Note: the PDK is modified. The flow below ran on IHP SG13G2 with a modified .lib file, in which the cells' delays, pin capacitances and power were randomly rescaled. The results are therefore not those of the original IHP SG13G2. The other PDK files (.lef, .gds, wire RC) are unchanged.

File: config.mk
export PLATFORM = ihp-sg13g2
export DESIGN_NAME = bank_adr_walker_flat
export DESIGN_NICKNAME = d
export VERILOG_FILES = /design/src/rtl/bank_adr_walker_if.sv /design/src/rtl/bank_adr_walker.sv /design/src/flat_wrapper.sv
export SDC_FILE = /design/constraint.sdc
export NUM_CORES = 1
export LEC_CHECK = 0
export BUFFER_PORTS_ARGS = -buffer_cell sg13g2_buf_2
export CORE_MARGIN = 20
export CORE_UTILIZATION = 45
export DETAILED_ROUTE_END_ITERATION = 10
export GPL_TIMING_DRIVEN = 0
export LIB_FILES = /design/modified/sg13g2_stdcell_typ_1p20V_25C.lib
export PLACE_DENSITY = 0.76
export SYNTH_ARGS = -nofsm -noshare
export SYNTH_HDL_FRONTEND = slang
export SYNTH_SLANG_ARGS = --single-unit
File: constraint.sdc
create_clock -name clk -period 2.17 [get_ports clk]
set_input_delay 0.217 -clock clk [delete_from_list [all_inputs] [get_ports clk]]
set_output_delay 0.217 -clock clk [all_outputs]
set_load 0.005 [all_outputs]
File: src/rtl/bank_adr_walker_if.sv
// Handshake bundle for bank_adr_walker: the walk request channel and the
// global-address output channel. The walker connects through the slave modport.
interface bank_adr_walker_if #(
  parameter int BANK_IDX_W         = 4,
  parameter int LOG2_MAX_PARTITION = 2,
  parameter int BANK_ADR_WIDTH     = 32,
  parameter int CNT_W              = 16,
  parameter int XMEM_AW            = 32
);
  logic                          start_valid;
  logic                          start_ready;
  logic [BANK_IDX_W-1:0]         start_bankIdx;
  logic [LOG2_MAX_PARTITION-1:0] start_partIdx;
  logic [BANK_ADR_WIDTH-1:0]     start_bankAdr;
  logic [CNT_W-1:0]              start_count;

  logic                          out_valid;
  logic                          out_ready;
  logic [XMEM_AW-1:0]            out_adr;
  logic [BANK_ADR_WIDTH-1:0]     out_bankAdr;
  logic                          out_last;

  modport master (
    output start_valid, start_bankIdx, start_partIdx, start_bankAdr, start_count,
    output out_ready,
    input  start_ready,
    input  out_valid, out_adr, out_bankAdr, out_last
  );

  modport slave (
    input  start_valid, start_bankIdx, start_partIdx, start_bankAdr, start_count,
    input  out_ready,
    output start_ready,
    output out_valid, out_adr, out_bankAdr, out_last
  );
endinterface

File: src/rtl/bank_adr_walker.sv
// Inverse xcache bank-address map: walks a bank-local range one word at a time
// and emits the global XMEM address of each word (SCALAR interleave or ARRAY blocks).
module bank_adr_walker #(
  parameter string RANGE_TYPE         = "SCALAR",
  parameter int    BANK_ADR_WIDTH     = 32,
  parameter int    BANK_IDX_W         = 4,
  parameter int    CNT_W              = 16,
  parameter int    XMEM_AW            = 32,
  parameter int    MAX_PARTITION      = 4,
  parameter int    LOG2_MAX_PARTITION = 2,
  parameter int    BANK_NUM           = 4
) (
  input  logic                                   clk,
  input  logic                                   rst,
  bank_adr_walker_if.slave                       bus,
  input  logic                                   abort,
  input  logic [MAX_PARTITION-1:0][XMEM_AW-1:0]  subRangeStart,
  input  logic [MAX_PARTITION-1:0][XMEM_AW-1:0]  subBankStart,
  input  logic [MAX_PARTITION-1:0][XMEM_AW-1:0]  subBankSize,
  output logic                                   busy
);

  localparam bit IS_SCALAR = (RANGE_TYPE == "SCALAR");
  localparam int SHW       = (XMEM_AW > 1) ? $clog2(XMEM_AW) : 1;

  localparam logic [BANK_ADR_WIDTH-1:0] ALIGN_B    = ~BANK_ADR_WIDTH'(3);
  localparam logic [BANK_ADR_WIDTH-1:0] FOUR_B     = BANK_ADR_WIDTH'(4);
  localparam logic [XMEM_AW-1:0]        BANK_NUM_X = XMEM_AW'(BANK_NUM);
  localparam logic [XMEM_AW-1:0]        STEP_X     = XMEM_AW'(4 * BANK_NUM);
  localparam logic [CNT_W-1:0]          CNT_ONE    = CNT_W'(1);
  localparam logic [CNT_W-1:0]          CNT_TWO    = CNT_W'(2);

  typedef enum logic [1:0] {IDLE, SETUP, RUN} state_t;

  state_t                    state_reg;
  logic                      start_ready_reg;
  logic                      busy_reg;
  logic                      out_valid_reg;
  logic                      out_last_reg;
  logic [XMEM_AW-1:0]        out_adr_reg;
  logic [BANK_ADR_WIDTH-1:0] out_bank_adr_reg;

  logic [BANK_IDX_W-1:0]     bank_idx_reg;
  logic [BANK_ADR_WIDTH-1:0] bank_adr_reg;
  logic [BANK_ADR_WIDTH-1:0] local_reg;
  logic [CNT_W-1:0]          count_reg;
  logic [XMEM_AW-1:0]        range_start_reg;
  logic [XMEM_AW-1:0]        bank_start_reg;
  logic [XMEM_AW-1:0]        bank_size_reg;
  logic [XMEM_AW-1:0]        base_reg;

  logic [LOG2_MAX_PARTITION-1:0] part_sel;

  logic [XMEM_AW-1:0]        first_adr;
  logic [XMEM_AW-1:0]        first_base;
  logic [BANK_ADR_WIDTH-1:0] first_local;
  logic [BANK_ADR_WIDTH-1:0] first_bank_adr;
  logic [XMEM_AW-1:0]        next_adr;
  logic [BANK_ADR_WIDTH-1:0] next_local;
  logic [BANK_ADR_WIDTH-1:0] next_bank_adr;

  // ARRAY mode has a single config entry, so the partition index is ignored there.
  assign part_sel = IS_SCALAR ? bus.start_partIdx : '0;

  generate
    if (IS_SCALAR) begin : g_scalar
      logic [BANK_ADR_WIDTH-1:0] sbs_b;
      logic                      unused_cfg;

      assign sbs_b          = BANK_ADR_WIDTH'(bank_start_reg);
      assign first_local    = bank_adr_reg & ~sbs_b & ALIGN_B;
      // Constant multiply, only evaluated for the first word; later words just add STEP_X.
      assign first_adr      = ((XMEM_AW'(first_local >> 2) * BANK_NUM_X)
                              + XMEM_AW'(bank_idx_reg)) << 2;
      assign first_base     = '0;
      assign first_bank_adr = first_local | sbs_b;
      assign next_local     = local_reg + FOUR_B;
      assign next_bank_adr  = (next_local & ALIGN_B) | sbs_b;
      assign next_adr       = out_adr_reg + STEP_X;
      assign unused_cfg     = ^{range_start_reg, bank_size_reg, base_reg};
    end else begin : g_array
      logic [XMEM_AW-1:0]        mask;
      logic [BANK_ADR_WIDTH-1:0] mask_b;
      logic [SHW-1:0]            sh;
      logic                      unused_cfg;

      assign mask   = bank_size_reg - XMEM_AW'(1);
      assign mask_b = BANK_ADR_WIDTH'(mask);

      // Highest set bit of the (power-of-two) bank size gives the bank-index shift.
      always_comb begin
        sh = '0;
        for (int i = 0; i < XMEM_AW; i++) begin
          if (bank_size_reg[i]) sh = SHW'(i);
        end
      end

      assign first_base     = range_start_reg | (XMEM_AW'(bank_idx_reg) << sh);
      assign first_local    = bank_adr_reg & ALIGN_B & mask_b;
      assign first_adr      = first_base | XMEM_AW'(first_local);
      assign first_bank_adr = first_local;
      // Masking keeps the walk inside the bank: it wraps rather than touching the index bits.
      assign next_local     = (local_reg + FOUR_B) & mask_b;
      assign next_adr       = base_reg | XMEM_AW'(next_local);
      assign next_bank_adr  = next_local;
      assign unused_cfg     = ^{bank_start_reg};
    end
  endgenerate

  always_ff @(posedge clk) begin
    if (rst) begin
      state_reg        <= IDLE;
      start_ready_reg  <= 1'b0;
      busy_reg         <= 1'b0;
      out_valid_reg    <= 1'b0;
      out_last_reg     <= 1'b0;
      out_adr_reg      <= '0;
      out_bank_adr_reg <= '0;
      bank_idx_reg     <= '0;
      bank_adr_reg     <= '0;
      local_reg        <= '0;
      count_reg        <= '0;
      range_start_reg  <= '0;
      bank_start_reg   <= '0;
      bank_size_reg    <= '0;
      base_reg         <= '0;
    end else begin
      case (state_reg)
        IDLE: begin
          start_ready_reg <= 1'b1;
          if (bus.start_valid && start_ready_reg) begin
            state_reg       <= SETUP;
            start_ready_reg <= 1'b0;
            busy_reg        <= 1'b1;
            bank_idx_reg    <= bus.start_bankIdx;
            bank_adr_reg    <= bus.start_bankAdr;
            count_reg       <= bus.start_count;
            range_start_reg <= subRangeStart[part_sel];
            bank_start_reg  <= subBankStart[part_sel];
            bank_size_reg   <= subBankSize[part_sel];
          end
        end

        SETUP: begin
          if (abort || (count_reg == '0)) begin
            state_reg       <= IDLE;
            start_ready_reg <= 1'b1;
            busy_reg        <= 1'b0;
          end else begin
            state_reg        <= RUN;
            out_valid_reg    <= 1'b1;
            out_last_reg     <= (count_reg == CNT_ONE);
            out_adr_reg      <= first_adr;
            out_bank_adr_reg <= first_bank_adr;
            local_reg        <= first_local;
            base_reg         <= first_base;
          end
        end

        RUN: begin
          if (abort || (bus.out_ready && out_last_reg)) begin
            state_reg       <= IDLE;
            start_ready_reg <= 1'b1;
            busy_reg        <= 1'b0;
            out_valid_reg   <= 1'b0;
            out_last_reg    <= 1'b0;
          end else if (bus.out_ready) begin
            count_reg        <= count_reg - CNT_ONE;
            out_last_reg     <= (count_reg == CNT_TWO);
            out_adr_reg      <= next_adr;
            out_bank_adr_reg <= next_bank_adr;
            local_reg        <= next_local;
          end
        end

        default: begin
          state_reg       <= IDLE;
          start_ready_reg <= 1'b0;
          busy_reg        <= 1'b0;
          out_valid_reg   <= 1'b0;
          out_last_reg    <= 1'b0;
        end
      endcase
    end
  end

  assign bus.start_ready = start_ready_reg;
  assign bus.out_valid   = out_valid_reg;
  assign bus.out_last    = out_last_reg;
  assign bus.out_adr     = out_adr_reg;
  assign bus.out_bankAdr = out_bank_adr_reg;
  assign busy            = busy_reg;

endmodule
File: src/flat_wrapper.sv
// flat-port wrapper written by rule: the top's interface ports become plain ports
module bank_adr_walker_flat 
#(
  parameter string RANGE_TYPE         = "      ",
  parameter int    BANK_ADR_WIDTH     = 32,
  parameter int    BANK_IDX_W         = 4,
  parameter int    CNT_W              = 16,
  parameter int    XMEM_AW            = 32,
  parameter int    MAX_PARTITION      = 4,
  parameter int    LOG2_MAX_PARTITION = 2,
  parameter int    BANK_NUM           = 4
)
  (clk, rst, abort, subRangeStart, subBankStart, subBankSize, busy, bus_start_valid, bus_start_bankIdx, bus_start_partIdx, bus_start_bankAdr, bus_start_count, bus_out_ready, bus_start_ready, bus_out_valid, bus_out_adr, bus_out_bankAdr, bus_out_last);
  bank_adr_walker_if #(.BANK_IDX_W(BANK_IDX_W), .LOG2_MAX_PARTITION(LOG2_MAX_PARTITION), .BANK_ADR_WIDTH(BANK_ADR_WIDTH), .CNT_W(CNT_W), .XMEM_AW(XMEM_AW)) bus_i ();
  input  logic clk;
  input  logic rst;
  input  logic abort;
  input  logic [MAX_PARTITION-1:0][XMEM_AW-1:0] subRangeStart;
  input  logic [MAX_PARTITION-1:0][XMEM_AW-1:0] subBankStart;
  input  logic [MAX_PARTITION-1:0][XMEM_AW-1:0] subBankSize;
  output logic busy;
  input wire logic [$bits(bus_i.start_valid)-1:0] bus_start_valid;
  input wire logic [$bits(bus_i.start_bankIdx)-1:0] bus_start_bankIdx;
  input wire logic [$bits(bus_i.start_partIdx)-1:0] bus_start_partIdx;
  input wire logic [$bits(bus_i.start_bankAdr)-1:0] bus_start_bankAdr;
  input wire logic [$bits(bus_i.start_count)-1:0] bus_start_count;
  input wire logic [$bits(bus_i.out_ready)-1:0] bus_out_ready;
  output wire logic [$bits(bus_i.start_ready)-1:0] bus_start_ready;
  output wire logic [$bits(bus_i.out_valid)-1:0] bus_out_valid;
  output wire logic [$bits(bus_i.out_adr)-1:0] bus_out_adr;
  output wire logic [$bits(bus_i.out_bankAdr)-1:0] bus_out_bankAdr;
  output wire logic [$bits(bus_i.out_last)-1:0] bus_out_last;
  assign bus_i.start_valid = bus_start_valid;
  assign bus_i.start_bankIdx = bus_start_bankIdx;
  assign bus_i.start_partIdx = bus_start_partIdx;
  assign bus_i.start_bankAdr = bus_start_bankAdr;
  assign bus_i.start_count = bus_start_count;
  assign bus_i.out_ready = bus_out_ready;
  assign bus_start_ready = bus_i.start_ready;
  assign bus_out_valid = bus_i.out_valid;
  assign bus_out_adr = bus_i.out_adr;
  assign bus_out_bankAdr = bus_i.out_bankAdr;
  assign bus_out_last = bus_i.out_last;
  bank_adr_walker #(.RANGE_TYPE(RANGE_TYPE), .BANK_ADR_WIDTH(BANK_ADR_WIDTH), .BANK_IDX_W(BANK_IDX_W), .CNT_W(CNT_W), .XMEM_AW(XMEM_AW), .MAX_PARTITION(MAX_PARTITION), .LOG2_MAX_PARTITION(LOG2_MAX_PARTITION), .BANK_NUM(BANK_NUM)) u_core (.clk(clk), .rst(rst), .bus(bus_i), .abort(abort), .subRangeStart(subRangeStart), .subBankStart(subBankStart), .subBankSize(subBankSize), .busy(busy));
endmodule
File: ihp-sg13g2_excerpts/config.mk
# From ihp-sg13g2/config.mk (excerpt)
# The design's config.mk overrides what is set with ?=.
export DONT_USE_CELLS += \
sg13g2_lgcp_1 \
sg13g2_sighold \
sg13g2_slgcp_1 \
sg13g2_dfrbp_2
export IO_PLACER_V ?= Metal2
export IO_PLACER_H ?= Metal3
export CORE_MARGIN ?= 17.5
export PLACE_DENSITY ?= 0.65
export MIN_ROUTING_LAYER    ?= Metal2
export MAX_ROUTING_LAYER    ?= Metal5
File: ihp-sg13g2_excerpts/tech.lef
# From ihp-sg13g2/lef/sg13g2_tech.lef (excerpt)
LAYER Metal2
  TYPE ROUTING ;
  DIRECTION VERTICAL ;
  PITCH 0.48 ;
  WIDTH 0.20 ;
END Metal2
LAYER Metal3
  TYPE ROUTING ;
  DIRECTION HORIZONTAL ;
  PITCH 0.42 ;
  WIDTH 0.20 ;
END Metal3
LAYER Metal4
  TYPE ROUTING ;
  DIRECTION VERTICAL ;
  PITCH 0.48 ;
  WIDTH 0.20 ;
END Metal4
LAYER Metal5
  TYPE ROUTING ;
  DIRECTION HORIZONTAL ;
  PITCH 0.42 ;
  WIDTH 0.20 ;
END Metal5
# From ihp-sg13g2/lef/sg13g2_stdcell.lef (excerpt)
SITE CoreSite
  CLASS CORE ;
  SIZE 0.48 BY 3.78 ;
END CoreSite
File: ihp-sg13g2_excerpts/setRC.tcl
# From ihp-sg13g2/setRC.tcl (excerpt)
# Resistance in kohm and capacitance in pF, per um of wire. Final timing uses extracted values instead.
set_layer_rc -layer Metal2 -resistance 2.53519E-03 -capacitance 1.69121E-04
set_layer_rc -layer Metal3 -resistance 1.54329E-03 -capacitance 1.82832E-04
set_layer_rc -layer Metal4 -resistance 6.31424E-04 -capacitance 1.66454E-04
set_layer_rc -layer Metal5 -resistance 6.84051E-04 -capacitance 8.57431E-05
set_wire_rc -signal -resistance 2.07259E-03 -capacitance 1.73072E-04
set_wire_rc -clock -resistance 2.48603E-03 -capacitance 1.44812E-04
File: ihp-sg13g2_excerpts/modified/cells.lib
/* modified .lib: these are not the original PDK's values */
/* An excerpt, not the whole library; the values are the modified ones that the flow read. Cells:
   for some kinds of gate, the type with the most total area after synthesis of the first run. Some
   cells of the worst setup path after layout of the first run are included. Some of that path's
   arcs have their delay table, with only the index points near the path's slews and loads. Of an
   arc's conditions, only those that set its delay on the path are kept. Further tables are
   examples, with their first few index points only. Other cells, attributes and tables are omitted.
   */
/* /design/modified/sg13g2_stdcell_typ_1p20V_25C.lib (modified) */
library (sg13g2_stdcell_typ_1p20V_25C) {
  delay_model : table_lookup;
  capacitive_load_unit (1,pf);
  leakage_power_unit : "1pW";
  time_unit : "1ns";
  voltage_unit : "1V";
  input_threshold_pct_fall : 50;
  input_threshold_pct_rise : 50;
  nom_voltage : 1.2;
  output_threshold_pct_fall : 50;
  output_threshold_pct_rise : 50;
  slew_lower_threshold_pct_fall : 20;
  slew_lower_threshold_pct_rise : 20;
  slew_upper_threshold_pct_fall : 80;
  slew_upper_threshold_pct_rise : 80;
  power_lut_template (POWER_7x7ds1) {
    variable_1 : input_transition_time;
    variable_2 : total_output_net_capacitance;
  }
  lu_table_template (TIMING_DELAY_7x7ds1) {
    variable_1 : input_net_transition;
    variable_2 : total_output_net_capacitance;
  }
  power_lut_template (passive_POWER_7x1ds1) {
    variable_1 : input_transition_time;
  }
  cell (sg13g2_a21oi_1) {
    area : 9.072;
    cell_leakage_power : 187.742;
    pin (Y) {
      direction : "output";
      function : "!((A1*A2)+B1)";
      timing () {
        related_pin : "A1";
        timing_sense : negative_unate;
        timing_type : combinational;
        cell_rise (TIMING_DELAY_7x7ds1) {
          index_1 ("0.0186, 0.0966, 0.174");
          index_2 ("0.001, 0.0234, 0.039");
          values ( \
            "0.0440956, 0.167981, 0.252612", \
            "0.0682889, 0.198492, 0.283522", \
            "0.0815324, 0.224145, 0.310256" \
          );
        }
      }
      internal_power () {
        related_pin : "B1";
        rise_power (POWER_7x7ds1) {
          index_1 ("0.0186, 0.0966");
          index_2 ("0.001, 0.0234");
          values ( \
            "0.00158744, 0.00190417", \
            "0.00154536, 0.00172801" \
          );
        }
      }
    }
    pin (A1) {
      direction : "input";
      capacitance : 0.00250155;
    }
    pin (A2) {
      direction : "input";
      capacitance : 0.00253108;
    }
    pin (B1) {
      direction : "input";
      capacitance : 0.00238898;
    }
  }
  cell (sg13g2_and2_1) {
    area : 9.072;
    cell_leakage_power : 192.654;
    pin (X) {
      direction : "output";
      function : "(A*B)";
    }
    pin (A) {
      direction : "input";
      capacitance : 0.00221203;
    }
    pin (B) {
      direction : "input";
      capacitance : 0.00220642;
    }
  }
  cell (sg13g2_and4_1) {
    area : 14.5152;
    pin (X) {
      direction : "output";
      function : "(A*B*C*D)";
      timing () {
        related_pin : "D";
        timing_sense : positive_unate;
        timing_type : combinational;
        cell_rise (TIMING_DELAY_7x7ds1) {
          index_1 ("0.0966, 0.174, 0.3294");
          index_2 ("0.001, 0.0234");
          values ( \
            "0.241371, 0.361221", \
            "0.270932, 0.392288", \
            "0.316378, 0.441638" \
          );
        }
      }
    }
    pin (A) {
      direction : "input";
      capacitance : 0.0020617;
    }
    pin (B) {
      direction : "input";
      capacitance : 0.00217134;
    }
    pin (C) {
      direction : "input";
      capacitance : 0.00216734;
    }
    pin (D) {
      direction : "input";
      capacitance : 0.00217426;
    }
  }
  cell (sg13g2_buf_1) {
    area : 7.2576;
    cell_leakage_power : 114.73;
    pin (X) {
      direction : "output";
      function : "A";
    }
    pin (A) {
      direction : "input";
      capacitance : 0.00194652;
    }
  }
  cell (sg13g2_buf_4) {
    area : 14.5152;
    pin (X) {
      direction : "output";
      function : "A";
      timing () {
        related_pin : "A";
        timing_sense : positive_unate;
        timing_type : combinational;
        cell_fall (TIMING_DELAY_7x7ds1) {
          index_1 ("0.0966, 0.174");
          index_2 ("0.001, 0.0936");
          values ( \
            "0.142778, 0.236029", \
            "0.178071, 0.274304" \
          );
        }
      }
    }
    pin (A) {
      direction : "input";
      capacitance : 0.00318385;
    }
  }
  cell (sg13g2_dfrbpq_1) {
    area : 48.9888;
    cell_leakage_power : 801.51;
    pin (Q) {
      direction : "output";
      function : "IQ";
      timing () {
        related_pin : "CLK";
        timing_sense : non_unate;
        timing_type : rising_edge;
        cell_rise (TIMING_DELAY_7x7ds1) {
          index_1 ("0.0186, 0.0966");
          index_2 ("0.001, 0.0234, 0.039");
          values ( \
            "0.176633, 0.250358, 0.299305", \
            "0.219088, 0.293463, 0.342541" \
          );
        }
      }
    }
    pin (CLK) {
      direction : "input";
      capacitance : 0.00221574;
      internal_power () {
        rise_power (passive_POWER_7x1ds1) {
          index_1 ("0.0186, 0.0966");
          values ( \
            "0.0141399, 0.0136454" \
          );
        }
      }
    }
    pin (D) {
      direction : "input";
      capacitance : 0.0011357;
    }
    pin (RESET_B) {
      direction : "input";
      capacitance : 0.00406933;
    }
    ff (IQ,IQN) {
      clear : "RESET_B'";
      clocked_on : "CLK";
      next_state : "D";
    }
  }
  cell (sg13g2_inv_1) {
    area : 5.4432;
    cell_leakage_power : 63.0032;
    pin (Y) {
      direction : "output";
      function : "!(A)";
      timing () {
        related_pin : "A";
        timing_sense : negative_unate;
        timing_type : combinational;
        cell_rise (TIMING_DELAY_7x7ds1) {
          index_1 ("0.0186, 0.0966");
          index_2 ("0.001, 0.0234, 0.039");
          values ( \
            "0.0199478, 0.08235, 0.124293", \
            "0.0386384, 0.123558, 0.167172" \
          );
        }
      }
    }
    pin (A) {
      direction : "input";
      capacitance : 0.0026954;
    }
  }
  cell (sg13g2_mux2_1) {
    area : 18.144;
    cell_leakage_power : 379.362;
    pin (X) {
      direction : "output";
      function : "(!S*A0)+(S*A1)";
      timing () {
        related_pin : "A0";
        timing_sense : positive_unate;
        timing_type : combinational;
        cell_rise (TIMING_DELAY_7x7ds1) {
          index_1 ("0.0186, 0.0966, 0.174");
          index_2 ("0.001, 0.0234");
          values ( \
            "0.0699862, 0.132546", \
            "0.101446, 0.1643", \
            "0.122854, 0.1865" \
          );
        }
      }
    }
    pin (A0) {
      direction : "input";
      capacitance : 0.00258591;
    }
    pin (A1) {
      direction : "input";
      capacitance : 0.00268269;
    }
    pin (S) {
      direction : "input";
      capacitance : 0.00469679;
    }
  }
  cell (sg13g2_nand2_1) {
    area : 7.2576;
    cell_leakage_power : 86.9328;
    pin (Y) {
      direction : "output";
      function : "!(A*B)";
      internal_power () {
        related_pin : "B";
        rise_power (POWER_7x7ds1) {
          index_1 ("0.0186, 0.0966, 0.174");
          index_2 ("0.001, 0.0234, 0.039");
          values ( \
            "0.00145779, 0.00156805, 0.00154961", \
            "0.00134379, 0.00146632, 0.0014702", \
            "0.00143073, 0.00142023, 0.00144797" \
          );
        }
      }
    }
    pin (A) {
      direction : "input";
      capacitance : 0.00213559;
    }
    pin (B) {
      direction : "input";
      capacitance : 0.00220381;
    }
  }
  cell (sg13g2_nand3_1) {
    area : 9.072;
    pin (Y) {
      direction : "output";
      function : "!(A*B*C)";
      timing () {
        related_pin : "B";
        timing_sense : negative_unate;
        timing_type : combinational;
        cell_fall (TIMING_DELAY_7x7ds1) {
          index_1 ("0.0186, 0.0966, 0.174");
          index_2 ("0.001, 0.0234, 0.039");
          values ( \
            "0.0602457, 0.213167, 0.318258", \
            "0.08961, 0.252063, 0.357685", \
            "0.108974, 0.28771, 0.395176" \
          );
        }
      }
    }
    pin (A) {
      direction : "input";
      capacitance : 0.00213103;
    }
    pin (B) {
      direction : "input";
      capacitance : 0.00222702;
    }
    pin (C) {
      direction : "input";
      capacitance : 0.00220459;
    }
  }
  cell (sg13g2_nor2_1) {
    area : 7.2576;
    cell_leakage_power : 92.8743;
    pin (Y) {
      direction : "output";
      function : "!(A+B)";
    }
    pin (A) {
      direction : "input";
      capacitance : 0.0022197;
    }
    pin (B) {
      direction : "input";
      capacitance : 0.00213091;
    }
  }
  cell (sg13g2_nor4_2) {
    area : 21.7728;
    pin (Y) {
      direction : "output";
      function : "!(A+B+C+D)";
      timing () {
        related_pin : "B";
        timing_sense : negative_unate;
        timing_type : combinational;
        cell_rise (TIMING_DELAY_7x7ds1) {
          index_1 ("0.0186, 0.0966, 0.174");
          index_2 ("0.001, 0.0468");
          values ( \
            "0.111722, 0.400269", \
            "0.138361, 0.428303", \
            "0.155698, 0.450599" \
          );
        }
      }
    }
    pin (A) {
      direction : "input";
      capacitance : 0.00420398;
    }
    pin (B) {
      direction : "input";
      capacitance : 0.00417353;
    }
    pin (C) {
      direction : "input";
      capacitance : 0.0041406;
    }
    pin (D) {
      direction : "input";
      capacitance : 0.0040398;
    }
  }
  cell (sg13g2_o21ai_1) {
    area : 9.072;
    cell_leakage_power : 139.304;
    pin (Y) {
      direction : "output";
      function : "!((A1+A2)*B1)";
      timing () {
        related_pin : "A2";
        timing_sense : negative_unate;
        timing_type : combinational;
        cell_rise (TIMING_DELAY_7x7ds1) {
          index_1 ("0.0966, 0.174, 0.3294");
          index_2 ("0.001, 0.0234, 0.039");
          values ( \
            "0.108993, 0.31247, 0.446048", \
            "0.134592, 0.355626, 0.489747", \
            "0.171524, 0.43585, 0.577875" \
          );
        }
      }
    }
    pin (A1) {
      direction : "input";
      capacitance : 0.00323669;
    }
    pin (A2) {
      direction : "input";
      capacitance : 0.00320698;
    }
    pin (B1) {
      direction : "input";
      capacitance : 0.00308124;
    }
  }
  cell (sg13g2_or3_1) {
    area : 12.7008;
    cell_leakage_power : 197.515;
    pin (X) {
      direction : "output";
      function : "(A+B+C)";
      timing () {
        related_pin : "A";
        timing_sense : positive_unate;
        timing_type : combinational;
        cell_rise (TIMING_DELAY_7x7ds1) {
          index_1 ("0.0186, 0.0966");
          index_2 ("0.001, 0.0234");
          values ( \
            "0.10329, 0.211515", \
            "0.168707, 0.277563" \
          );
        }
      }
    }
    pin (A) {
      direction : "input";
      capacitance : 0.00272394;
    }
    pin (B) {
      direction : "input";
      capacitance : 0.00265401;
    }
    pin (C) {
      direction : "input";
      capacitance : 0.00252323;
    }
  }
  cell (sg13g2_tiehi) {
    area : 7.2576;
    cell_leakage_power : 52.8402;
    pin (L_HI) {
      direction : "output";
      function : "1";
    }
  }
  cell (sg13g2_xnor2_1) {
    area : 14.5152;
    cell_leakage_power : 278.517;
    pin (Y) {
      direction : "output";
      function : "!(A^B)";
    }
    pin (A) {
      direction : "input";
      capacitance : 0.00421634;
    }
    pin (B) {
      direction : "input";
      capacitance : 0.00381623;
    }
  }
  cell (sg13g2_xor2_1) {
    area : 14.5152;
    pin (X) {
      direction : "output";
      function : "(A^B)";
      timing () {
        related_pin : "B";
        timing_sense : positive_unate;
        timing_type : combinational;
        when : "!A";
        cell_fall (TIMING_DELAY_7x7ds1) {
          index_1 ("0.0186, 0.0966");
          index_2 ("0.001, 0.0234, 0.039");
          values ( \
            "0.110112, 0.192951, 0.240811", \
            "0.152562, 0.237366, 0.285635" \
          );
        }
      }
    }
    pin (A) {
      direction : "input";
      capacitance : 0.00430895;
    }
    pin (B) {
      direction : "input";
      capacitance : 0.00385171;
    }
  }
}
# results with the modified .lib
== Cells and area after synthesis of the first run, for the excerpt's cell types ==
{| class="wikitable"
|+ Instances and area
! library cell !! number !! area of all instances (um^2)
|-
| dfrbpq_1 || 216 || 10,581.6
|-
| nand2_1 || 297 || 2,155.5
|-
| a21oi_1 || 178 || 1,614.8
|-
| o21ai_1 || 141 || 1,279.2
|-
| nor2_1 || 135 || 979.8
|-
| buf_1 || 100 || 725.8
|-
| xnor2_1 || 31 || 450.0
|-
| xor2_1 || 23 || 333.8
|-
| mux2_1 || 16 || 290.3
|-
| nand3_1 || 28 || 254.0
|-
| and2_1 || 25 || 226.8
|-
| inv_1 || 40 || 217.7
|-
| nor4_2 || 5 || 108.9
|-
| and4_1 || 7 || 101.6
|-
| buf_4 || 7 || 101.6
|-
| or3_1 || 8 || 101.6
|-
| tiehi || 1 || 7.3
|-
| types not in the excerpt (17) || 287 || 3,159.2
|-
| total || 1,545 || 22,689.4
|}

== Worst setup path after layout of the first run, arc by arc ==
Extracted parasitics: loads include the wires, and delays are computed at the effective capacitance, not at the whole load.

* Path type: register to register
* Clock arrival at the launching flip-flop: 0.4470 ns

{| class="wikitable"
|+ Arc by arc
! library cell !! pins !! edge in and out !! wire delay to the input (ns) !! input transition (ns) !! fanout !! output load (pF) !! cell delay (ns) !! output arrival (ns)
|-
| dfrbpq_1 || CLK -> Q || rise -> rise || 0.0000 || 0.0405 || 4 || 0.0340 || 0.2950 || 0.7420
|-
| and4_1 || D -> X || rise -> rise || 0.0012 || 0.1618 || 1 || 0.0031 || 0.2774 || 1.0207
|-
| nand3_1 || B -> Y || rise -> fall || 0.0000 || 0.0575 || 1 || 0.0122 || 0.1534 || 1.1741
|-
| buf_4 || A -> X || fall -> fall || 0.0002 || 0.1486 || 2 || 0.0120 || 0.1778 || 1.3521
|-
| nor4_2 || B -> Y || fall -> rise || 0.0002 || 0.0416 || 2 || 0.0228 || 0.2568 || 1.6090
|-
| and2_2 || B -> X || rise -> rise || 0.0007 || 0.2607 || 4 || 0.0174 || 0.2804 || 1.8901
|-
| nand3_1 || C -> Y || rise -> fall || 0.0002 || 0.0816 || 1 || 0.0050 || 0.1163 || 2.0066
|-
| xor2_1 || B -> X || fall -> fall || 0.0000 || 0.0926 || 1 || 0.0054 || 0.1671 || 2.1737
|-
| o21ai_1 || A1 -> Y || fall -> rise || 0.0001 || 0.0849 || 2 || 0.0083 || 0.1774 || 2.3512
|-
| o21ai_1 || A2 -> Y || rise -> fall || 0.0001 || 0.1742 || 1 || 0.0092 || 0.1486 || 2.5000
|-
| o21ai_1 || A2 -> Y || fall -> rise || 0.0002 || 0.0978 || 1 || 0.0016 || 0.1146 || 2.6147
|}

* Arrival time: 2.6148 ns
* Required time: 2.4688 ns
* Path slack: -0.1460 ns

# results with the modified .lib
==> qor.txt, run 1 <==
Status - complete, but fails checks
Worst VDD drop - 6110 µV
Drt total wl - 75.2 mm
Crit Path Max Fanout - 4
Syn Inst Count - 1,545
Routed Antenna Nets - 0
DP Worst Slack - -1000 ps
Fin worst setup slack - -146 ps
WP buf/inv - 1
Metal2 GRT Util - 0.322
Slowest stage delay, CP - 290 ps
Max-fanout violation count - 0
Die H - 265 µm
TNS Setup - -1540 ps
Top cells by area, synth - dfrbpq_1 (47%), nand2_1 (9.5%), a21oi_1 (7.1%)
Clock buffer count from CTS - 32
N_taps - 0
Nets@finish - 2,677
Syn_area_per_cell - 14.7 µm²
First-pass GRT wire length - 105 mm
Clock Sinks - 216
Sequential-to-total area share from yosys stat - 0.466
Detailed Routing Iterations Pass 1 - 5
Ports - 511
Drt via density - 6.38
Crit path capture type - flip-flop
Initial antenna violation count - 0
DRT iter0 DRCs - 1,295
Crit-path leading delay family - simple AND/OR/NAND/NOR gates
F_max - 0.432 GHz
Slowest cell on crit path - dfrbpq_1
Via count - 14.3k
Largest net degree at the start of global routing - 11
Chip width - 265 µm
Yosys warning count - 1
Setup violators final - 25
Cell Area, Placed - 26,600 µm²
Critical path required time - 2470 ps
DIE AREA - 70,000 µm²
Wire length per cell - 33.7 µm
Busiest grt layer - Metal2
Type of the tightest min-delay check - primary input to flip-flop
CTS H-tree lvls - 2
Total power - 11.2 mW
Site Rows - 58
Final min period - 2320 ps
Synth top area share - 0.466
Setup Skew - 24.8 ps
Grt Metal4 use - 0.0293
Starting density of the core - 0.462
Failing checks - setup timing
Pwr Density - 357 nW/µm²
Worst EP arrival - 2610 ps
Utilization after layout - 0.637
Max_slew headroom - 0.805
GRT Metal3 Usage - 0.206
Count leader, synth - nand2_1
Root buffer cell - buf_8
Yosys cell types - 34
Share of post-route cells with drive strength above 1 - 0.197
Area leader, netlist - dfrbpq_1
Fin area - 31,300 µm²
Tightest Pin Transition - 488 ps
Post-Syn Area - 22,700 µm²
Worst Path Class, Setup - flip-flop to flip-flop
Clock transition at the registers of the reported paths - 40 ps
CP startpoint kind - flip-flop
Later-pin clock latency in the skew report - 460 ps
GR Overflow Total - 0
Core box area - 49,100 µm²
Top post-synthesis cells by count - nand2_1 (297), dfrbpq_1 (216), a21oi_1 (178)
Fin. max-slew vios - 0
P&R area growth vs syn - 37.9%
Placer Congestion - 0.547
CTS tree - built
Synthesized flop and latch total - 216
Most common cell on crit path - o21ai_1
Final count of hold timing violations - 0
Prevailing post-synth register cell - dfrbpq_1
Max-Cap Viols - 0
Crit-path cells - and4_1 > nand3_1 > buf_4 > nor4_2 > and2_2 > nand3_1 > xor2_1 > o21ai_1 > o21ai_1 > o21ai_1
Vias in the first global route - 13.2k
Total Routing Usage GR - 0.136
Ant. Diodes - 0
RSZ-0062 raised after global routing - yes
Hpwl dp - 58.0 mm
Pleak - 1360 nW
Crit share post-route - 1.07
CTS max path bufs - 3
Port Buffers - 185
Detailed-route DRC error count - 0
layer usage:
layer   up-vias  part of all wire  wire [µm]
Metal1     6628                 -          -
Metal2     6558              0.45      33700
Metal3     1032              0.42      31700
Metal4       32              0.13       9590
Metal5        -            0.0034        255
per-stage QoR:
stage,std cells,hold slack (ps)
after floorplan,1760,292
after global placement,1945,311
after detailed placement,2031,314
after CTS,2177,10.4
after global routing,2233,11.8
final,2233,13.8
kinds of logic after synthesis:
logic type	Yosys count	synth area share
AO/OA/AOI/OAI	406	0.176
flip-flops	216	0.466
other	1	0.000320
multiplexers	16	0.0128
AND/OR/NAND/NOR	667	0.245
XOR/XNOR	54	0.0345
buffers and inverters	185	0.0651
path summary, 6_finish.rpt:
path | from | to | slack [ps] | cells past startpoint
worst min register to register | u_core.bank_adr_reg[30] | u_core.bank_adr_reg[30] | 320 | 2
worst max-delay path | u_core.bus.out_bankAdr[20] | u_core.bus.out_adr[30] | -150 | 10
worst max register to register | u_core.bus.out_bankAdr[20] | u_core.bus.out_adr[30] | -150 | 10
worst min-delay path | bus_start_bankAdr[24] | u_core.bank_adr_reg[24] | 10 | 3
layout make-up:
class | count | area [µm²]
plain buffers | 104 | 1130
flip-flops and latches | 216 | 10700
inverters | 40 | 220
tie cells | 216 | 1570
clock buffers | 33 | 1390
fillers | 2478 | 17900
multi-input cells | 1143 | 11000
repair buffers | 481 | 5330
cells in the final DEF (no fill, tap or decap), drive strengths merged, types with 28 or more instances in the layout:
master	count
buf	521
nand2	298
tiehi	216
dfrbpq	216
a21oi	178
o21ai	141
nor2	135
dlygate4sd3	97
nor3	65
inv	40
a22oi	38
a221oi	35
xnor2	31
nand3	28
power breakdown:
part	switching, mW	internal [mW]	total, mW
logic	0.812	0.570	1.38
clock network	1.04	1.56	2.61
registers	0.0809	7.10	7.18
total	1.94	9.23	11.2
worst reg2reg max path, stage by stage (launching register included):
cell      delay (ps)
dfrbpq_1         290
and4_1           280
nand3_1          150
buf_4            180
nor4_2           260
and2_2           280
nand3_1          120
xor2_1           170
o21ai_1          180
o21ai_1          150
o21ai_1          110
what timing repair did:
item / CTS / global route
gates resized for setup: 141 / 128
endpoints found under the setup margin: 196 / 173
setup buffers: 51 / 70
endpoints found under the hold margin: 97 / 0
pin swaps: 58 / 80
hold buffers: 97 / 0
gates cloned: 0 / 0
(Power assumes the default switching activity.)
==> run 2: changes to the inputs <==
--- a/config.mk
+++ b/config.mk
@@ -8,10 +8,11 @@
 export BUFFER_PORTS_ARGS = -buffer_cell sg13g2_buf_2
 export CORE_MARGIN = 20
 export CORE_UTILIZATION = 45
+export CTS_BUF_LIST = sg13g2_buf_4 sg13g2_buf_8 sg13g2_buf_16
 export DETAILED_ROUTE_END_ITERATION = 10
 export GPL_TIMING_DRIVEN = 0
 export LIB_FILES = /design/modified/sg13g2_stdcell_typ_1p20V_25C.lib
-export PLACE_DENSITY = 0.76
+export PLACE_DENSITY = 0.73
 export SYNTH_ARGS = -nofsm -noshare
 export SYNTH_HDL_FRONTEND = slang
 export SYNTH_SLANG_ARGS = --single-unit
==> constraint.sdc (replaced) <==
create_clock -name clk -period 2.4 [get_ports clk]
set_input_delay 0.24 -clock clk [delete_from_list [all_inputs] [get_ports clk]]
set_output_delay 0.24 -clock clk [all_outputs]
set_load 0.005 [all_outputs]
# results with the modified .lib
==> qor.txt, run 2 (synthesized netlist as in run 1, its figures left out) <==
Site Rows - 58 (unchanged)
Max Used Layer - Metal5 (unchanged)
Port Buffers - 185 (unchanged)
NetSw - 1.72 mW (was 1.94 mW)
Max-Cap Viols - 0 (unchanged)
Crit-path leading delay family - simple AND/OR/NAND/NOR gates (unchanged)
Die H - 265 µm (unchanged)
Via count - 13.7k (was 14.3k)
Hold EP - u_core.bank_adr_reg[12] (was u_core.bank_adr_reg[24])
Status - finished, final reports clean (was complete, but fails checks)
Clock transition at the registers of the reported paths - 40 ps (about the same)
Clock Sinks - 216 (unchanged)
Most common cell on crit path - nand3_1 (was o21ai_1)
Drt via density - 6.30 (was 6.38)
Core box area - 49,100 µm² (unchanged)
Worst VDD drop - 12,300 µV (was 6110 µV)
Crit Path Max Fanout - 4 (unchanged)
Drt total wl - 73.1 mm (was 75.2 mm)
Crit path capture type - flip-flop (unchanged)
Vias in the first global route - 13.0k (was 13.2k)
Critical path required time - 2690 ps (was 2470 ps)
CP startpoint kind - flip-flop (unchanged)
Pwr Density - 331 nW/µm² (was 357 nW/µm²)
TNS Setup - 0 ps (was -1540 ps)
Total Routing Usage GR - 0.133 (was 0.136)
Later-pin clock latency in the skew report - 460 ps (about the same)
Metal3 routed WL - 30.6 mm (was 31.7 mm)
Placer Congestion - 0.542 (was 0.547)
Slowest cell on crit path - and4_2 (was dfrbpq_1)
Crit share post-route - 0.979 (was 1.07)
Tightest Pin Transition - 529 ps (was 488 ps)
Setup violators final - 0 (was 25)
Most frequent cells in the layout - nand2_1 (294), buf_2 (221), tiehi (216) (was nand2_1 (285), buf_2 (234), tiehi (216))
WL Metal2 - 33.1 mm (was 33.7 mm)
Commonest non-fill, non-tap cell in the layout - nand2_1 (unchanged)
DIE AREA - 70,000 µm² (unchanged)
Pleak - 1380 nW (was 1360 nW)
Flop pwr share - 0.650 (was 0.643)
Metal4 wire len - 8.70 mm (was 9.59 mm)
R2r worst-path depth - 10 (unchanged)
N_taps - 0 (unchanged)
R2R setup slack - 50 ps (was -150 ps)
First-pass GRT wire length - 103 mm (was 105 mm)
Sw frac - 0.172 (was 0.173)
Largest net degree at the start of global routing - 11 (unchanged)
Crit-path cells - buf_16 > and4_2 > nand3_1 > nor4_2 > and2_2 > nand3_1 > xor2_1 > o21ai_1 > nand3_1 > a21oi_1 (was and4_1 > nand3_1 > buf_4 > nor4_2 > and2_2 > nand3_1 > xor2_1 > o21ai_1 > o21ai_1 > o21ai_1)
Critical Path Stages - 10 (unchanged)
WP buf/inv - 1 (unchanged)
Share of post-route cells with drive strength above 1 - 0.150 (was 0.197)
Total power - 9.96 mW (was 11.2 mW)
Final count of hold timing violations - 0 (unchanged)
Routed Antenna Nets - 0 (unchanged)
Worst R2R End - u_core.bus.out_bankAdr[30] (was u_core.bus.out_adr[30])
RSZ-0062 raised after global routing - yes (unchanged)
Chip width - 265 µm (unchanged)
Setup Skew - 10.8 ps (was 24.8 ps)
Type of the tightest min-delay check - primary input to flip-flop (unchanged)
Starting density of the core - 0.462 (unchanged)
Internal power - 8.24 mW (was 9.23 mW)
Clock buffer count from CTS - 32 (unchanged)
Worst Path Class, Setup - flip-flop to flip-flop (unchanged)
Worst hold slack - 15.4 ps (was 13.8 ps)
Ant. Diodes - 0 (unchanged)
Ports - 511 (unchanged)
Fin. max-slew vios - 0 (unchanged)
GR Overflow Total - 0 (unchanged)
Nets@finish - 2,617 (was 2,677)
Detailed Routing Iterations Pass 1 - 5 (unchanged)
Initial antenna violation count - 0 (unchanged)
CTS H-tree lvls - 2 (unchanged)
Wire length per cell - 33.6 µm (was 33.7 µm)
Clock power share - 0.240 (was 0.233)
Final min period - 2350 ps (was 2320 ps)
Max_slew headroom - 0.789 (was 0.805)
P&R area growth vs syn - 32.5% (was 37.9%)
Min-delay src - bus_start_bankAdr[12] (was bus_start_bankAdr[24])
R2R Path Start - u_core.bus.out_bankAdr[2] (was u_core.bus.out_bankAdr[20])
Combinational share of power - 0.110 (was 0.124)
Hpwl dp - 57.6 mm (was 58.0 mm)
Detailed-route DRC error count - 0 (unchanged)
Hold depth - 3 (unchanged)
F_max - 0.426 GHz (was 0.432 GHz)
Root buffer cell - buf_8 (unchanged)
CTS tree - built (unchanged)
CTS max path bufs - 3 (unchanged)
Max-fanout violation count - 0 (unchanged)
DRT iter0 DRCs - 1,267 (was 1,295)
Slowest stage delay, CP - 310 ps (was 290 ps)
Worst EP arrival - 2640 ps (was 2610 ps)
## run 2: changes by cell type in the layout (fill, tap and decap cells not counted), sizes merged
| cell | delta |
|---|---|
| buf | -59 |
| dlygate4sd3 | -1 |
## run 2: worst reg2reg max path, stage by stage, from the launching register on
cell and delay, ps:
dfrbpq_2 240, buf_16 120, and4_2 310, nand3_1 260, nor4_2 310, and2_2 280, nand3_1 110, xor2_1 170
o21ai_1 180, nand3_1 120, a21oi_1 100
## run 2: worst max path at each step
stage / from / end / slack (ps)
final: u_core.bus.out_bankAdr[2] / u_core.bus.out_bankAdr[30] / 50
after global routing: u_core.bank_size_reg[20] / u_core.bus.out_adr[0] / -50
after CTS: u_core.bank_size_reg[19] / u_core.bus.out_adr[0] / 2
after detailed placement: u_core.state_reg[0] / u_core.bus.out_adr[2] / -840
after global placement: u_core.bus.out_bankAdr[3] / u_core.bus.out_bankAdr[31] / -250
after floorplan: u_core.bus.out_bankAdr[3] / u_core.bus.out_adr[30] / 310
## run 2: area by class of cell
cell class	instances	area [µm²]
plain buffers	114	1050
tie cells	216	1570
clock buffers	33	1390
multi-input cells	1143	10800
repair buffers	411	4500
inverters	40	220
flip-flops and latches	216	10600
fillers	2633	19100
## run 2: timing repair
| item | in CTS | in global routing |
|---|---|---|
| hold buffers | 96 | 0 |
| setup buffers | 19 | 25 |
| endpoints found under the hold margin | 96 | 0 |
| setup endpoints to repair | 159 | 99 |
| gates resized for setup | 63 | 42 |
| pin swaps | 23 | 31 |
## run 2: per-stage QoR
stage               instances  utilization  cell area (µm²)  setup slack (ps)
floorplan                1760            -            24300               306
global placement         1945        0.528            25900              -254
detailed placement       2031        0.540            26600              -836
CTS                      2169        0.608            29900              2.34
global route             2173        0.612            30100             -53.0
finish                   2173        0.612            30100              51.6
## run 2: power groups by stage
stage                     logic, mW  registers, mW  clock network, mW
after floorplan               0.563           6.51                  0
after global placement        0.868           6.53                  0
after detailed placement      0.927           6.54                  0
after CTS                      1.02           6.46               2.38
after global routing           1.19           6.49               2.50
final                          1.09           6.48               2.39
## run 2: per-layer routing
| layer | vias to the layer above | track usage |
|---|---|---|
| Metal1 | 6502 | - |
| Metal2 | 6223 | 0.317 |
| Metal3 | 895 | 0.203 |
| Metal4 | 60 | 0.0268 |
| Metal5 | - | 0.000644 |
==> run 3: changes to the inputs <==
--- a/config.mk
+++ b/config.mk
@@ -5,6 +5,7 @@
 export SDC_FILE = /design/constraint.sdc
 export NUM_CORES = 1
 export LEC_CHECK = 0
+export ABC_AREA = 1
 export BUFFER_PORTS_ARGS = -buffer_cell sg13g2_buf_2
 export CORE_MARGIN = 20
 export CORE_UTILIZATION = 45
@@ -12,7 +13,7 @@
 export DETAILED_ROUTE_END_ITERATION = 10
 export GPL_TIMING_DRIVEN = 0
 export LIB_FILES = /design/modified/sg13g2_stdcell_typ_1p20V_25C.lib
-export PLACE_DENSITY = 0.73
+export PLACE_DENSITY = 0.74
 export SYNTH_ARGS = -nofsm -noshare
 export SYNTH_HDL_FRONTEND = slang
 export SYNTH_SLANG_ARGS = --single-unit
# results with the modified .lib
==> qor.txt, run 3 <==
Ant. Diodes - 0 (unchanged)
Root buffer cell - buf_8 (unchanged)
Crit Path Max Fanout - 4 (unchanged)
F_max - 0.322 GHz (was 0.426 GHz)
Clock Sinks - 216 (unchanged)
Drt total wl - 75.6 mm (was 73.1 mm)
Sequential-to-total area share from yosys stat - 0.489 (was 0.466)
Later-pin clock latency in the skew report - 450 ps (was 460 ps)
Clock transition at the registers of the reported paths - 40 ps (about the same)
Top post-synthesis cells by count - a21oi_1 (322), inv_1 (236), dfrbpq_1 (216) (was nand2_1 (297), dfrbpq_1 (216), a21oi_1 (178))
Die H - 259 µm (was 265 µm)
Detailed Routing Iterations Pass 1 - 5 (unchanged)
Tightest Pin Transition - 543 ps (was 529 ps)
Syn Inst Count - 1,569 (was 1,545)
Crit-path leading delay family - simple AND/OR/NAND/NOR gates (unchanged)
P&R area growth vs syn - 49.5% (was 32.5%)
CTS H-tree lvls - 2 (unchanged)
Setup violators final - 152 (was 0)
Starting density of the core - 0.459 (was 0.462)
Ports - 511 (unchanged)
N_taps - 0 (unchanged)
Final min period - 3100 ps (was 2350 ps)
Total Routing Usage GR - 0.136 (was 0.133)
Setup Skew - 11.6 ps (was 10.8 ps)
Syn_area_per_cell - 13.8 µm² (was 14.7 µm²)
Area leader, netlist - dfrbpq_1 (unchanged)
Initial antenna violation count - 0 (unchanged)
Utilization after layout - 0.685 (was 0.612)
Slowest cell on crit path - dfrbpq_2 (was and4_2)
Core box area - 47,200 µm² (was 49,100 µm²)
Drt via density - 6.14 (was 6.30)
Pleak - 1250 nW (was 1380 nW)
Top cells by area, synth - dfrbpq_1 (49%), a21oi_1 (14%), o21ai_1 (7.3%) (was dfrbpq_1 (47%), nand2_1 (9.5%), a21oi_1 (7.1%))
Chip width - 259 µm (was 265 µm)
Max-fanout violation count - 0 (unchanged)
Wire length per cell - 32.9 µm (was 33.6 µm)
Placer Congestion - 0.547 (was 0.542)
Max_slew headroom - 0.783 (was 0.789)
Worst Path Class, Setup - flip-flop to flip-flop (unchanged)
Port Buffers - 185 (unchanged)
CTS max path bufs - 3 (unchanged)
Worst VDD drop - 10,400 µV (was 12,300 µV)
Share of post-route cells with drive strength above 1 - 0.280 (was 0.150)
Crit share post-route - 1.29 (was 0.979)
WL Metal2 - 34.4 mm (was 33.1 mm)
TNS Setup - -25,040 ps (was 0 ps)
Max Used Layer - Metal5 (unchanged)
Largest net degree at the start of global routing - 9 (was 11)
Commonest non-fill, non-tap cell in the layout - buf_1 (was nand2_1)
Post-Syn Area - 21,600 µm² (was 22,700 µm²)
DRT iter0 DRCs - 1,404 (was 1,267)
Pwr Density - 573 nW/µm² (was 331 nW/µm²)
Cell Area, Placed - 25,500 µm² (was 26,600 µm²)
Count leader, synth - a21oi_1 (was nand2_1)
Critical path required time - 2720 ps (was 2690 ps)
Routed Antenna Nets - 0 (unchanged)
Synthesized flop and latch total - 216 (unchanged)
Final count of hold timing violations - 0 (unchanged)
WP buf/inv - 4 (was 1)
Hpwl dp - 53.6 mm (was 57.6 mm)
Metal3 routed WL - 31.9 mm (was 30.6 mm)
Max-Cap Viols - 0 (unchanged)
Prevailing post-synth register cell - dfrbpq_1 (unchanged)
Slowest stage delay, CP - 230 ps (was 310 ps)
CP startpoint kind - flip-flop (unchanged)
Detailed-route DRC error count - 0 (unchanged)
Fin. max-slew vios - 0 (unchanged)
Most frequent cells in the layout - buf_1 (230), inv_1 (218), buf_2 (216), tiehi (216), dfrbpq_1 (207) (was nand2_1 (294), buf_2 (221), tiehi (216))
Type of the tightest min-delay check - primary input to flip-flop (unchanged)
Nets@finish - 2,742 (was 2,617)
Worst EP arrival - 3430 ps (was 2640 ps)
Synth top area share - 0.489 (was 0.466)
Fin worst setup slack - -704 ps (was 51.6 ps)
Yosys cell types - 31 (was 34)
Fin area - 32,300 µm² (was 30,100 µm²)
Failing checks - setup timing
Yosys warning count - 1 (unchanged)
Vias in the first global route - 13.2k (was 13.0k)
RSZ-0062 raised after global routing - yes (unchanged)
Crit path capture type - flip-flop (unchanged)
First-pass GRT wire length - 103 mm (about the same)
Filler Cell Count - 2,175 (was 2,633)
Clock buffer count from CTS - 32 (unchanged)
CTS tree - built (unchanged)
Metal4 wire len - 9.05 mm (was 8.70 mm)
Via count - 14.1k (was 13.7k)
DIE AREA - 67,200 µm² (was 70,000 µm²)
DP Worst Slack - -1430 ps (was -836 ps)
Status - complete, but fails checks (was finished, final reports clean)
Site Rows - 57 (was 58)
GR Overflow Total - 0 (unchanged)
[run 3: cell count changes after synthesis, sizes merged, moves of 18 or more]
cell	before	now
a21oi	178	326
o21ai	141	175
a22oi	38	15
nor2	135	213
nor2b	22	56
and2	25	2
a221oi	35	5
nor4	25	3
xnor2	31	9
buf	145	91
nand2	298	85
inv	40	239
xor2	23	5
[run 3: cell type report]
cell class	instances	area, µm²	share of cell area
clock buffers	33	1390	0.0429
plain buffers	82	1350	0.0418
repair buffers	490	5750	0.178
inverters	239	1380	0.0426
tie cells	216	1570	0.0485
multi-input cells	1022	10300	0.318
flip-flops and latches	216	10600	0.328
[run 3: path summary, 6_finish.rpt]
| check | startpoint | endpoint | slack, ps | cells after the start |
|---|---|---|---|---|
| setup / recovery | u_core.bus.out_bankAdr[3] | u_core.bus.out_adr[28] | -700 | 26 |
| hold / removal | subRangeStart[25] | u_core.range_start_reg[25] | 10 | 3 |
| setup reg to reg | u_core.bus.out_bankAdr[3] | u_core.bus.out_adr[28] | -700 | 26 |
| hold reg to reg | u_core.bus.out_adr[28] | u_core.bus.out_adr[28] | 320 | 2 |
[run 3: power by group]
part / internal, mW / switching [mW]
sequential: 7.92 / 0.453
clock: 1.41 / 0.987
combinational: 3.25 / 4.49
[run 3: layer usage]
layer   GRT usage  vias to the layer above
Metal2      0.327                     6486
Metal4     0.0230                       34
Metal5          0                        -
Metal3      0.209                     1020
Metal1          -                     6560
[run 3: cell families after synthesis]
kind of cell | after synthesis | share of synthesized area
xor+xnor | 14 | 0.00940
compound gates | 521 | 0.222
simple gates | 487 | 0.185
other cells | 1 | 0.000336
flops | 216 | 0.489
buf+inv | 330 | 0.0936
[run 3: worst reg2reg max path, delay by kind of cell, from the launching register on]
family                 cells  stage delay, ps
AND/OR/NAND/NOR           19            1960
buffers and inverters      4             530
AO/OA/AOI/OAI              3             270
flip-flops                 1             230
[run 3: repair_timing]
item                                    in CTS  in global routing
hold buffers                                39                  1
endpoints found under the setup margin     213                213
hold endpoints to repair                    39                  1
setup buffers                              225                 58
resized for setup                          231                323
pin swaps                                   58                140
[run 3: stage by stage]
step	instances	power (mW)	hold slack, ps
2_1_floorplan	1784	10.8	288
3_3_place_gp	1969	12.3	299
3_5_place_dp	2052	12.7	307
4_1_cts	2308	16.4	0.593
5_1_grt	2298	19.2	-5.60
6_report	2298	18.5	14.6
